[config.mk]
export PLATFORM = ihp-sg13g2
export DESIGN_NAME = ext_irq_controller
export DESIGN_NICKNAME = d
export VERILOG_FILES = /design/src/rtl/ext_irq_controller.sv
export SDC_FILE = /design/constraint.sdc
export NUM_CORES = 1
export LEC_CHECK = 0
export BUFFER_PORTS_ARGS = -buffer_cell sg13g2_buf_2
export CAP_MARGIN = 20
export CORE_AREA = 25 25 88 91
export CTS_CLUSTER_SIZE = 7
export DETAILED_ROUTE_END_ITERATION = 7
export DIE_AREA = 0 0 113 116
export PLACE_DENSITY = 0.65
export SLEW_MARGIN = 20
export SYNTH_ARGS = -nofsm -noshare
export SYNTH_HDL_FRONTEND = slang
export SYNTH_SLANG_ARGS = --single-unit
[constraint.sdc]
create_clock -name CLOCK_50 -period 0.8 [get_ports CLOCK_50]
set_input_delay 0 -clock CLOCK_50 [delete_from_list [all_inputs] [get_ports CLOCK_50]]
set_output_delay 0 -clock CLOCK_50 [all_outputs]
set_load 0.02 [all_outputs]
[src/rtl/ext_irq_controller.sv]
`timescale 1ns / 1ps
// ext_irq_controller
// External interrupt source for the processor's ExtIRQ input. Synchronises
// asynchronous device request lines, detects rising edges, latches them as
// pending, and presents the lowest-index eligible source to the processor,
// holding it until the processor acknowledges entry to the handler.
//
// Ports:
//   CLOCK_50  in   system clock, rising edge
//   reset     in   asynchronous active-high reset
//   irq_src   in   asynchronous request lines, rising edge = event
//   irq_mask  in   1 = source masked (still latches pending, not presented)
//   ExtIAck   in   one-cycle ack pulse when the exception is taken
//   lost_clr  in   synchronous clear of the lost flags
//   ExtIRQ    out  registered interrupt request
//   irq_id    out  index of the presented source, valid while ExtIRQ=1
//   pending   out  registered pending flags
//   lost      out  sticky per-source dropped-event flags
module ext_irq_controller #(
    parameter int N_SRC = 4,
    parameter int ID_W  = 2
) (
    input  logic             CLOCK_50,
    input  logic             reset,
    input  logic [N_SRC-1:0] irq_src,
    input  logic [N_SRC-1:0] irq_mask,
    input  logic             ExtIAck,
    input  logic             lost_clr,
    output logic             ExtIRQ,
    output logic [ID_W-1:0]  irq_id,
    output logic [N_SRC-1:0] pending,
    output logic [N_SRC-1:0] lost
);

    typedef enum logic [1:0] {
        StIdle   = 2'd0,
        StAssert = 2'd1,
        StGap    = 2'd2
    } state_e;

    state_e r_state;
    state_e w_state_d;

    logic [N_SRC-1:0] r_s1;
    logic [N_SRC-1:0] r_s2;
    logic [N_SRC-1:0] r_s3;
    logic [N_SRC-1:0] r_pending;
    logic [N_SRC-1:0] r_lost;
    logic             r_irq;
    logic [ID_W-1:0]  r_id;

    logic [N_SRC-1:0] w_rise;
    logic [N_SRC-1:0] w_clr;
    logic [N_SRC-1:0] w_eligible;
    logic [N_SRC-1:0] w_pending_d;
    logic [N_SRC-1:0] w_lost_d;
    logic [ID_W-1:0]  w_winner;
    logic             w_irq_d;
    logic [ID_W-1:0]  w_id_d;

    assign w_rise     = r_s2 & ~r_s3;
    assign w_eligible = r_pending & ~irq_mask;

    // Clear only the presented source, and only while a request is outstanding;
    // acks in IDLE or GAP are ignored.
    always_comb begin
        w_clr = '0;
        for (int i = 0; i < N_SRC; i++) begin
            w_clr[i] = (r_state == StAssert) && ExtIAck && (r_id == ID_W'(i));
        end
    end

    // Set wins over clear, so an event coinciding with its own ack is kept.
    assign w_pending_d = (r_pending & ~w_clr) | w_rise;

    // A new loss wins over lost_clr.
    always_comb begin
        w_lost_d = lost_clr ? '0 : r_lost;
        w_lost_d = w_lost_d | (w_rise & r_pending & ~w_clr);
    end

    // Fixed priority: lowest index wins, so scan from the top down.
    always_comb begin
        w_winner = '0;
        for (int i = N_SRC - 1; i >= 0; i--) begin
            if (w_eligible[i]) begin
                w_winner = ID_W'(i);
            end
        end
    end

    always_comb begin
        w_state_d = r_state;
        w_irq_d   = r_irq;
        w_id_d    = r_id;
        unique case (r_state)
            StIdle: begin
                if (|w_eligible) begin
                    w_state_d = StAssert;
                    w_irq_d   = 1'b1;
                    w_id_d    = w_winner;
                end
            end
            StAssert: begin
                // Held without retraction or preemption until acknowledged.
                if (ExtIAck) begin
                    w_state_d = StGap;
                    w_irq_d   = 1'b0;
                end
            end
            StGap: begin
                w_state_d = StIdle;
                w_irq_d   = 1'b0;
            end
            default: begin
                w_state_d = StIdle;
                w_irq_d   = 1'b0;
            end
        endcase
    end

    always_ff @(posedge CLOCK_50 or posedge reset) begin
        if (reset) begin
            r_s1      <= '0;
            r_s2      <= '0;
            r_s3      <= '0;
            r_pending <= '0;
            r_lost    <= '0;
            r_state   <= StIdle;
            r_irq     <= 1'b0;
            r_id      <= '0;
        end else begin
            r_s1      <= irq_src;
            r_s2      <= r_s1;
            r_s3      <= r_s2;
            r_pending <= w_pending_d;
            r_lost    <= w_lost_d;
            r_state   <= w_state_d;
            r_irq     <= w_irq_d;
            r_id      <= w_id_d;
        end
    end

    assign ExtIRQ  = r_irq;
    assign irq_id  = r_id;
    assign pending = r_pending;
    assign lost    = r_lost;

endmodule

Word level (Yosys, flattened, before mapping)
Index checks and enable logic that the tools add are counted.

operators by class
  equality and inequality tests = 6
  muxes and demuxes = 11
  bitwise operators = 10
  reduce and logical (&&, ||, !) cells = 10

operators by type and width
  kind                  count
  $and A4 B4 Y4         5
  $mux W2               6
  $not A4 Y4            3
  $or A4 B4 Y4          2
  $logic_and A1 B1 Y1   5
  $eq A2 B1 Y1 const B  2
  $eq A2 B2 Y1 const B  2
  $logic_not A2 Y1      2
  $mux W4               1
  $ne A2 B2 Y1 const B  2
  $pmux W2 S2           1
  $reduce_and A2 Y1     2
  $reduce_or A4 Y1      1
  $mux W1               2
  $pmux W1 S2           1

storage, ports and cells
  bits in registers = 25
  bits of input ports = 12
  output and inout bits = 11

Depth between registers and ports, before layout
Gate-level depths: netlist (run 1).

  depth in word-level cells = 6
  mapped depth = 3
  depth with buffers taken out = 3

Least setup slack after synthesis (run 1)
OpenSTA, ideal clock, no wires.

  path type = reg-to-reg
  from = register r_state[0]
  to = register r_lost[2], in the netlist lost[2]
  arrival = 588 ps
  required time = 678 ps
  path slack = 90 ps
  cell stages (with the launch flop) = 4
  buffers on the path = 0
  clock period less this slack = 710 ps
  cell sequence = dfrbpq_1 -> nand3b_1 -> o21ai_1 -> o21ai_1

on the way
  longest elaborated chain between the ends = 6

RTL lines
  item                               RTL line  text
  start: declaration                 41        state_e r_state;
  start signal: assignment           129       r_state <= StIdle;
  start signal: assignment           138       r_state <= w_state_d;
  $eq A2 B1 Y1                       69        w_clr[i] = (r_state == StAssert) && ExtIAck && (r_id == ID_W'(i));
  $logic_and A1 B1 Y1 (2 in series)  69
  $not A4 Y4                         79        w_lost_d = w_lost_d | (w_rise & r_pending & ~w_clr);
  $and A4 B4 Y4                      79
  $or A4 B4 Y4                       79
  named net w_lost_d[2]              56        logic [N_SRC-1:0] w_lost_d;
  end signal: assignment             137       r_lost <= w_lost_d;
  end: declaration                   48        logic [N_SRC-1:0] r_lost;

The timed path passes the listed nets, and every way through them passes these cells.
A chain may end at the register's enable or synchronous reset.

Worst setup path in the final report (run 1)
  from = input port ExtIAck
  to = register r_lost[0], in the netlist lost[0]

on the way
  longest elaborated chain between the ends = 5

RTL lines
  item                               RTL line  text
  start: declaration                 27        input logic ExtIAck,
  $logic_and A1 B1 Y1 (2 in series)  69
  $not A4 Y4                         79
  $and A4 B4 Y4                      79
  $or A4 B4 Y4                       79
  named net w_lost_d[0]              56

The timed path passes the listed nets, and every way through them passes these cells.

==> run_results.csv, run 1 <==
group,metric,value,unit
worst_setup_path,cp_max_fo,4,
grt,grt_max_degree,9,
drt,viasPerCell,5.514,
worst_setup_path,crit_required,0.88,ns
clocking,clk_pin_slew,0.06,ns
grt,grtUsageTotal,0.02928,
worst_setup_path,crit_path_max_incr_delay,0.35,ns
drt,metal2Wirelength,1295,µm
worst_hold_path,hold_depth,4,
worst_hold_path,worstHoldStart,"irq_mask[1]",
clocking,cts_tree,"built",
timing,setup-tns-final,0,ns
timing,finalCritPeriodShare,0.9005,
die,core,4010,µm²
drt,wl_per_cell,24.80,µm
worst_setup_path,cp_num_buf_inv,2,
synth,synth.distinct_cells,16,
timing,fmax,1388,MHz
worst_setup_path,r2r-start,"r_state[0]",
timing,period_needed,0.7204,ns
worst_setup_path,timing.critical_path.mode_cell,"o21ai_1",
power_and_ir_drop,powerDensity,1526,nW/µm²
grt,metal3_usage,0.05515,
die,die_x,113,µm
synth,syn_avg_cell_area,22.90,µm²
die,die_height,116,µm
drt,routed-wl-metal4,6,µm
outcome,status,"completed",
grt,overflow,0,
clocking,cts_sinks,24,
timing,maxSlewViolCount,0,
placement,pre_cts_ws,0.06721,ns
synth,netlist_instances,69,
drt,drt_iter0_markers,26,
timing,clock_skew,0.001704,ns
die,die-area,13110,µm²
die,top_level_ports,23,
die,well_tap_count,0,
timing,setup_viol,0,
drt,dr_wl_metal3,1303,µm
timing,worstMarginPinSlew,0.1723,ns
worst_setup_path,crit_path_cell_trace,"dlygate4sd3_1 > buf_2 > nand3b_1 > o21ai_1 > o21ai_1",
synth,netlist_area,1580,µm²
worst_setup_path,critPathTopFamily,"buffers and inverters",
cells_and_area,fillers,225,
clocking,cts_setup_buffers,0,
cells_and_area,diodes,0,
timing,worst_slack,0.07961,ns
clocking,htreeDepth,2,
placement,gp_congestion,0.5222,
clocking,cts-root-buf,"buf_2",
worst_hold_path,hold_path.class,"in -> reg",
cells_and_area,layout_commonest_cell,"buf_2",
grt,use_metal4,0,
worst_setup_path,reg2reg_to,"lost[0]",
clocking,clk_latency,0.19,ns
die,rows,17,
cells_and_area,area_growth,23.42,%
worst_setup_path,start_kind,"primary input",
worst_setup_path,ff2ff_path_depth,3,
synth,synth_seq_cells,24,
placement,dp_hpwl,2039,µm
timing,fin_hold_ws,0.04817,ns
placement,port_buffers,22,
timing,rsz0062_at_grt,"no",
drt,via_count,579,
power_and_ir_drop,ir_drop,6.251,mV
flow_run,drv_cap,0,
drt,drt-pass1-iter-count,4,
drt,detail-route-antenna-nets,0,
timing,drv_fanout,0,
grt,antenna_found_initial,0,
cells_and_area,drive_gt1_frac,0.3048,
timing,hold_violations,0,
die,start_util,0.3941,
clocking,cts_buffers,5,
synth,yosys_warnings,1,
synth,synth-seq-area-share,0.7440,
cells_and_area,nets,119,
power_and_ir_drop,leakage,141.5,nW
worst_setup_path,worstSetupPathType,"in -> reg",
clocking,clock_path_buffers,2,
grt,use_metal2,0.06224,
drt,drc_errors,0,
synth,synth_fp_nets,81,
grt,grt.busiest_layer,"Metal2",
worst_setup_path,r2r_setup_slack,0.09,ns
cells_and_area,final_cell_mix,"buf_2 (29), dfrbpq_1 (23), nand2b_1 (11), o21ai_1 (11), dlygate4sd3_1 (6)",
worst_setup_path,slowest_stage,"dlygate4sd3_1",
drt,routed_wl,2604,µm
grt,grt_pass1_wl,4017,µm
worst_setup_path,endpoint_kind,"flop",
worst_hold_path,min_to,"r_state[0]",
timing,max_slew_margin,0.9313,
power_and_ir_drop,power,2.977,mW
grt,first_global_vias,642,
worst_setup_path,arrival,0.80,ns
==> synthesized netlist by cell type <==
| library cell | count | area share |
|---|---|---|
| dfrbpq_1 | 24 | 0.74 |
| nand3b_1 | 1 | 0.0080 |
| a22oi_1 | 2 | 0.014 |
| o21ai_1 | 11 | 0.063 |
| or2_1 | 1 | 0.0057 |
| inv_1 | 4 | 0.014 |
| nor3_1 | 1 | 0.0057 |
| nor2_1 | 2 | 0.0092 |
| a21o_1 | 1 | 0.0080 |
| nand2b_1 | 11 | 0.063 |
| nand3_1 | 1 | 0.0057 |
| nor2b_2 | 2 | 0.016 |
| nor2b_1 | 1 | 0.0057 |
| a21oi_1 | 1 | 0.0057 |
| a221oi_1 | 1 | 0.0092 |
| nand2_1 | 5 | 0.023 |
==> sequential cells by signal, indices dropped and copies added, names as in the netlist <==
name / flops
pending: 4
r_s2: 4
lost: 4
irq_id: 2
r_state: 2
r_s1: 4
r_s3: 4
==> cell families (layout without fill, tap and decap cells) <==
group                  Yosys count  count (layout)  share of synthesized area
flip-flops                      24              24                     0.7440
AO/OA/AOI/OAI                   16              16                    0.09984
buffers and inverters            4              40                    0.01378
AND/OR/NAND/NOR                 25              25                     0.1424
==> per-stage QoR <==
step / cells / instance area [µm²] / utilization
2_1_floorplan: 69 / 1580 / -
3_3_place_gp: 94 / 1805 / 0.4502
3_5_place_dp: 94 / 1805 / 0.4502
4_1_cts: 104 / 1932 / 0.4819
5_1_grt: 105 / 1950 / 0.4864
6_report: 105 / 1950 / 0.4864
==> worst reg2reg max path, stage by stage, from the launching register on <==
cell and delay (ns):
dfrbpq_2 0.23, nand3b_1 0.13, o21ai_1 0.16, o21ai_1 0.08
==> per-layer routing <==
layer | part of all wire | vias up
Metal1 | - | 324
Metal2 | 0.50 | 253
Metal3 | 0.50 | 2
Metal4 | 0.0023 | 0
Metal5 | 0 | -
==> final cells by class <==
class	instances	area [µm²]	share of cell area
Inverter	4	21.77	0.01116
Clock buffer	5	45.36	0.02326
Timing Repair Buffer	31	323.0	0.1656
Sequential cell	24	1178	0.6037
Multi-Input combinational cell	41	382.8	0.1963
==> timing repair <==
| action | in CTS | in global routing |
|---|---|---|
| hold buffers | 5 | 1 |
| resized for setup | 0 | 1 |
| endpoints found under the hold margin | 6 | 1 |
| endpoints found under the setup margin | 0 | 4 |
==> worst max-delay path by stage <==
stage	slack, ns	end	from	depth (start not counted)
after floorplan	0.09	lost[2]	r_state[0]	3
after global placement	0.08	lost[2]	r_state[0]	3
after detailed placement	0.07	lost[0]	r_state[0]	3
after CTS	0.05	lost[2]	r_state[0]	3
after global routing	0.01	lost[0]	irq_id[0]	3
final	0.08	lost[0]	ExtIAck	5
==> report_power, final <==
group          internal, mW  switching [mW]
registers              1.89           0.124
logic                 0.274           0.336
clock network         0.125           0.230
total                  2.29           0.690
No activity file was read; power rests on OpenSTA's default activity.
==> run 2: changes to the inputs <==
--- a/config.mk
+++ b/config.mk
@@ -8,6 +8,7 @@
 export BUFFER_PORTS_ARGS = -buffer_cell sg13g2_buf_2
 export CAP_MARGIN = 20
 export CORE_AREA = 25 25 88 91
+export CTS_BUF_LIST = sg13g2_buf_8
 export CTS_CLUSTER_SIZE = 7
 export DETAILED_ROUTE_END_ITERATION = 7
 export DIE_AREA = 0 0 113 116
==> run 2 against run 1 <==
Against the previous run: sequential share of layout area fell by 1.2 points; combinational power down 1%; largest power group unchanged; sequential cell count did not move; fmax increased by 3.6%; sequential power hardly changed; global-route usage is essentially flat; die area unchanged; core utilization up 1.0 points; cell count decreased by 1.9%; via count is 1.2% lower; non-clock buffer count decreased by 2.
==> run_results.csv, run 2 (synthesis gave the netlist of run 1 again) <==
group,metric,value,unit
outcome,status,"completed",
timing,rsz0062_at_grt,"no",
flow_run,drv_cap,0,
grt,antenna_found_initial,0,
die,rows,17,
drt,detail-route-antenna-nets,0,
cells_and_area,final_cell_mix,"buf_2 (24), dfrbpq_1 (23), nand2b_1 (11), o21ai_1 (11)",
worst_setup_path,endpoint_kind,"flop",
worst_setup_path,start_kind,"flop",
clocking,cts-root-buf,"buf_8",
worst_hold_path,hold_path.class,"in -> reg",
clocking,clk_latency,0.14,ns
grt,grt_max_degree,9,
drt,dr_wl_metal3,1291,µm
cells_and_area,finalCoreUtilization,0.4964,
cells_and_area,nets,117,
clocking,cts_setup_buffers,0,
drt,routed_wl,2569,µm
die,core,4010,µm²
grt,grtUsageTotal,0.02912,
drt,viasPerCell,5.553,
worst_setup_path,cp_max_fo,7,
drt,routed-wl-metal4,6,µm
placement,numPlacedInstances,94,
die,die_x,113,µm
worst_setup_path,crit_required,0.82,ns
clocking,clock_path_buffers,2,
placement,dp_hpwl,2039,µm
drt,drt-pass1-iter-count,2,
die,start_util,0.3941,
worst_setup_path,r2r-start,"r_state[0]",
timing,setup-tns-final,0,ns
worst_hold_path,hold_depth,3,
die,die_height,116,µm
clocking,cts_sinks,24,
timing,setup_viol,0,
worst_setup_path,worstSetupPathType,"reg -> reg",
worst_setup_path,crit_path_cell_trace,"nand3b_1 > o21ai_1 > o21ai_1",
worst_setup_path,arrival,0.72,ns
timing,hold_violations,0,
worst_setup_path,reg2reg_to,"lost[0]",
power_and_ir_drop,leakage,141.2,nW
grt,first_global_vias,632,
die,die-area,13110,µm²
grt,overflow,0,
clocking,htreeDepth,2,
power_and_ir_drop,power,3.361,mW
clocking,cts_tree,"built",
worst_hold_path,worstHoldStart,"ExtIAck",
power_and_ir_drop,powerDensity,1689,nW/µm²
cells_and_area,diodes,0,
drt,wl_per_cell,24.94,µm
worst_setup_path,ff2ff_path_depth,3,
cells_and_area,area_growth,25.95,%
worst_setup_path,crit_path_max_incr_delay,0.21,ns
timing,worstMarginPinSlew,0.1720,ns
die,well_tap_count,0,
worst_setup_path,slowest_stage,"dfrbpq_2",
drt,metal2Wirelength,1271,µm
die,top_level_ports,23,
placement,port_buffers,22,
worst_hold_path,min_to,"r_state[1]",
cells_and_area,layout_commonest_cell,"buf_2",
timing,clock_skew,0.0009421,ns
grt,grt_pass1_wl,3967,µm
clocking,cts_buffers,5,
timing,period_needed,0.6951,ns
timing,fmax,1439,MHz
drt,via_count,572,
timing,finalCritPeriodShare,0.8688,
timing,maxSlewViolCount,0,
placement,gp_congestion,0.5222,
timing,drv_fanout,0,
drt,drt_iter0_markers,30,
worst_setup_path,timing.critical_path.mode_cell,"o21ai_1",
power_and_ir_drop,ir_drop,10.00,mV
timing,fin_hold_ws,0.03281,ns
worst_setup_path,r2r_setup_slack,0.10,ns
drt,drc_errors,0,
clocking,clk_pin_slew,0.03,ns
timing,max_slew_margin,0.9314,
cells_and_area,drive_gt1_frac,0.3107,
cells_and_area,final_cell_count_no_fill,103,
[run 2: power breakdown]
group,switching [mW],total [mW],internal (mW)
combinational,0.332,0.601,0.269
clock,0.273,0.734,0.460
sequential,0.123,2.03,1.90
total,0.729,3.36,2.63
[run 2: layout make-up]
cell class | count | area [µm²]
timing repair buffer | 29 | 290.3
fill | 220 | 2019
multi-input combinational | 41 | 382.8
inverter | 4 | 21.77
sequential | 24 | 1178
clock buffer | 5 | 117.9
[run 2: what timing repair did]
item,4_1_cts,5_1_grt
gates resized for setup,0,1
hold endpoints to repair,4,0
endpoints found under the setup margin,0,4
hold buffers,4,0
[run 2: worst max-delay path by stage]
| stage | startpoint | end | slack [ns] | cells past startpoint |
|---|---|---|---|---|
| after global placement | r_state[0] | lost[2] | 0.08 | 3 |
| after global routing | irq_id[0] | lost[0] | 0.02 | 3 |
| after detailed placement | r_state[0] | lost[0] | 0.07 | 3 |
| after CTS | r_state[0] | lost[0] | 0.06 | 3 |
| after floorplan | r_state[0] | lost[2] | 0.09 | 3 |
| final | r_state[0] | lost[0] | 0.10 | 3 |
[run 2: metrics by stage]
| stage | setup slack (ns) | cell area (µm²) |
|---|---|---|
| 2_1_floorplan | 0.08972 | 1580 |
| 3_3_place_gp | 0.08090 | 1805 |
| 3_5_place_dp | 0.06721 | 1805 |
| 4_1_cts | 0.06005 | 1989 |
| 5_1_grt | 0.02402 | 1990 |
| 6_report | 0.1049 | 1990 |
[run 2: per-layer routing]
metal   up-vias  global-route usage  part of all wire
Metal1      325                   -                 -
Metal4        0                   0            0.0023
Metal5        -                   0                 0
Metal3        2             0.05459              0.50
Metal2      245             0.06224              0.49
[run 2: critical path, delay by kind of cell, from the launching register on]
kind | cells | cell delay (ns)
AND/OR/NAND/NOR | 1 | 0.13
flip-flops | 1 | 0.21
AO/OA/AOI/OAI | 2 | 0.24
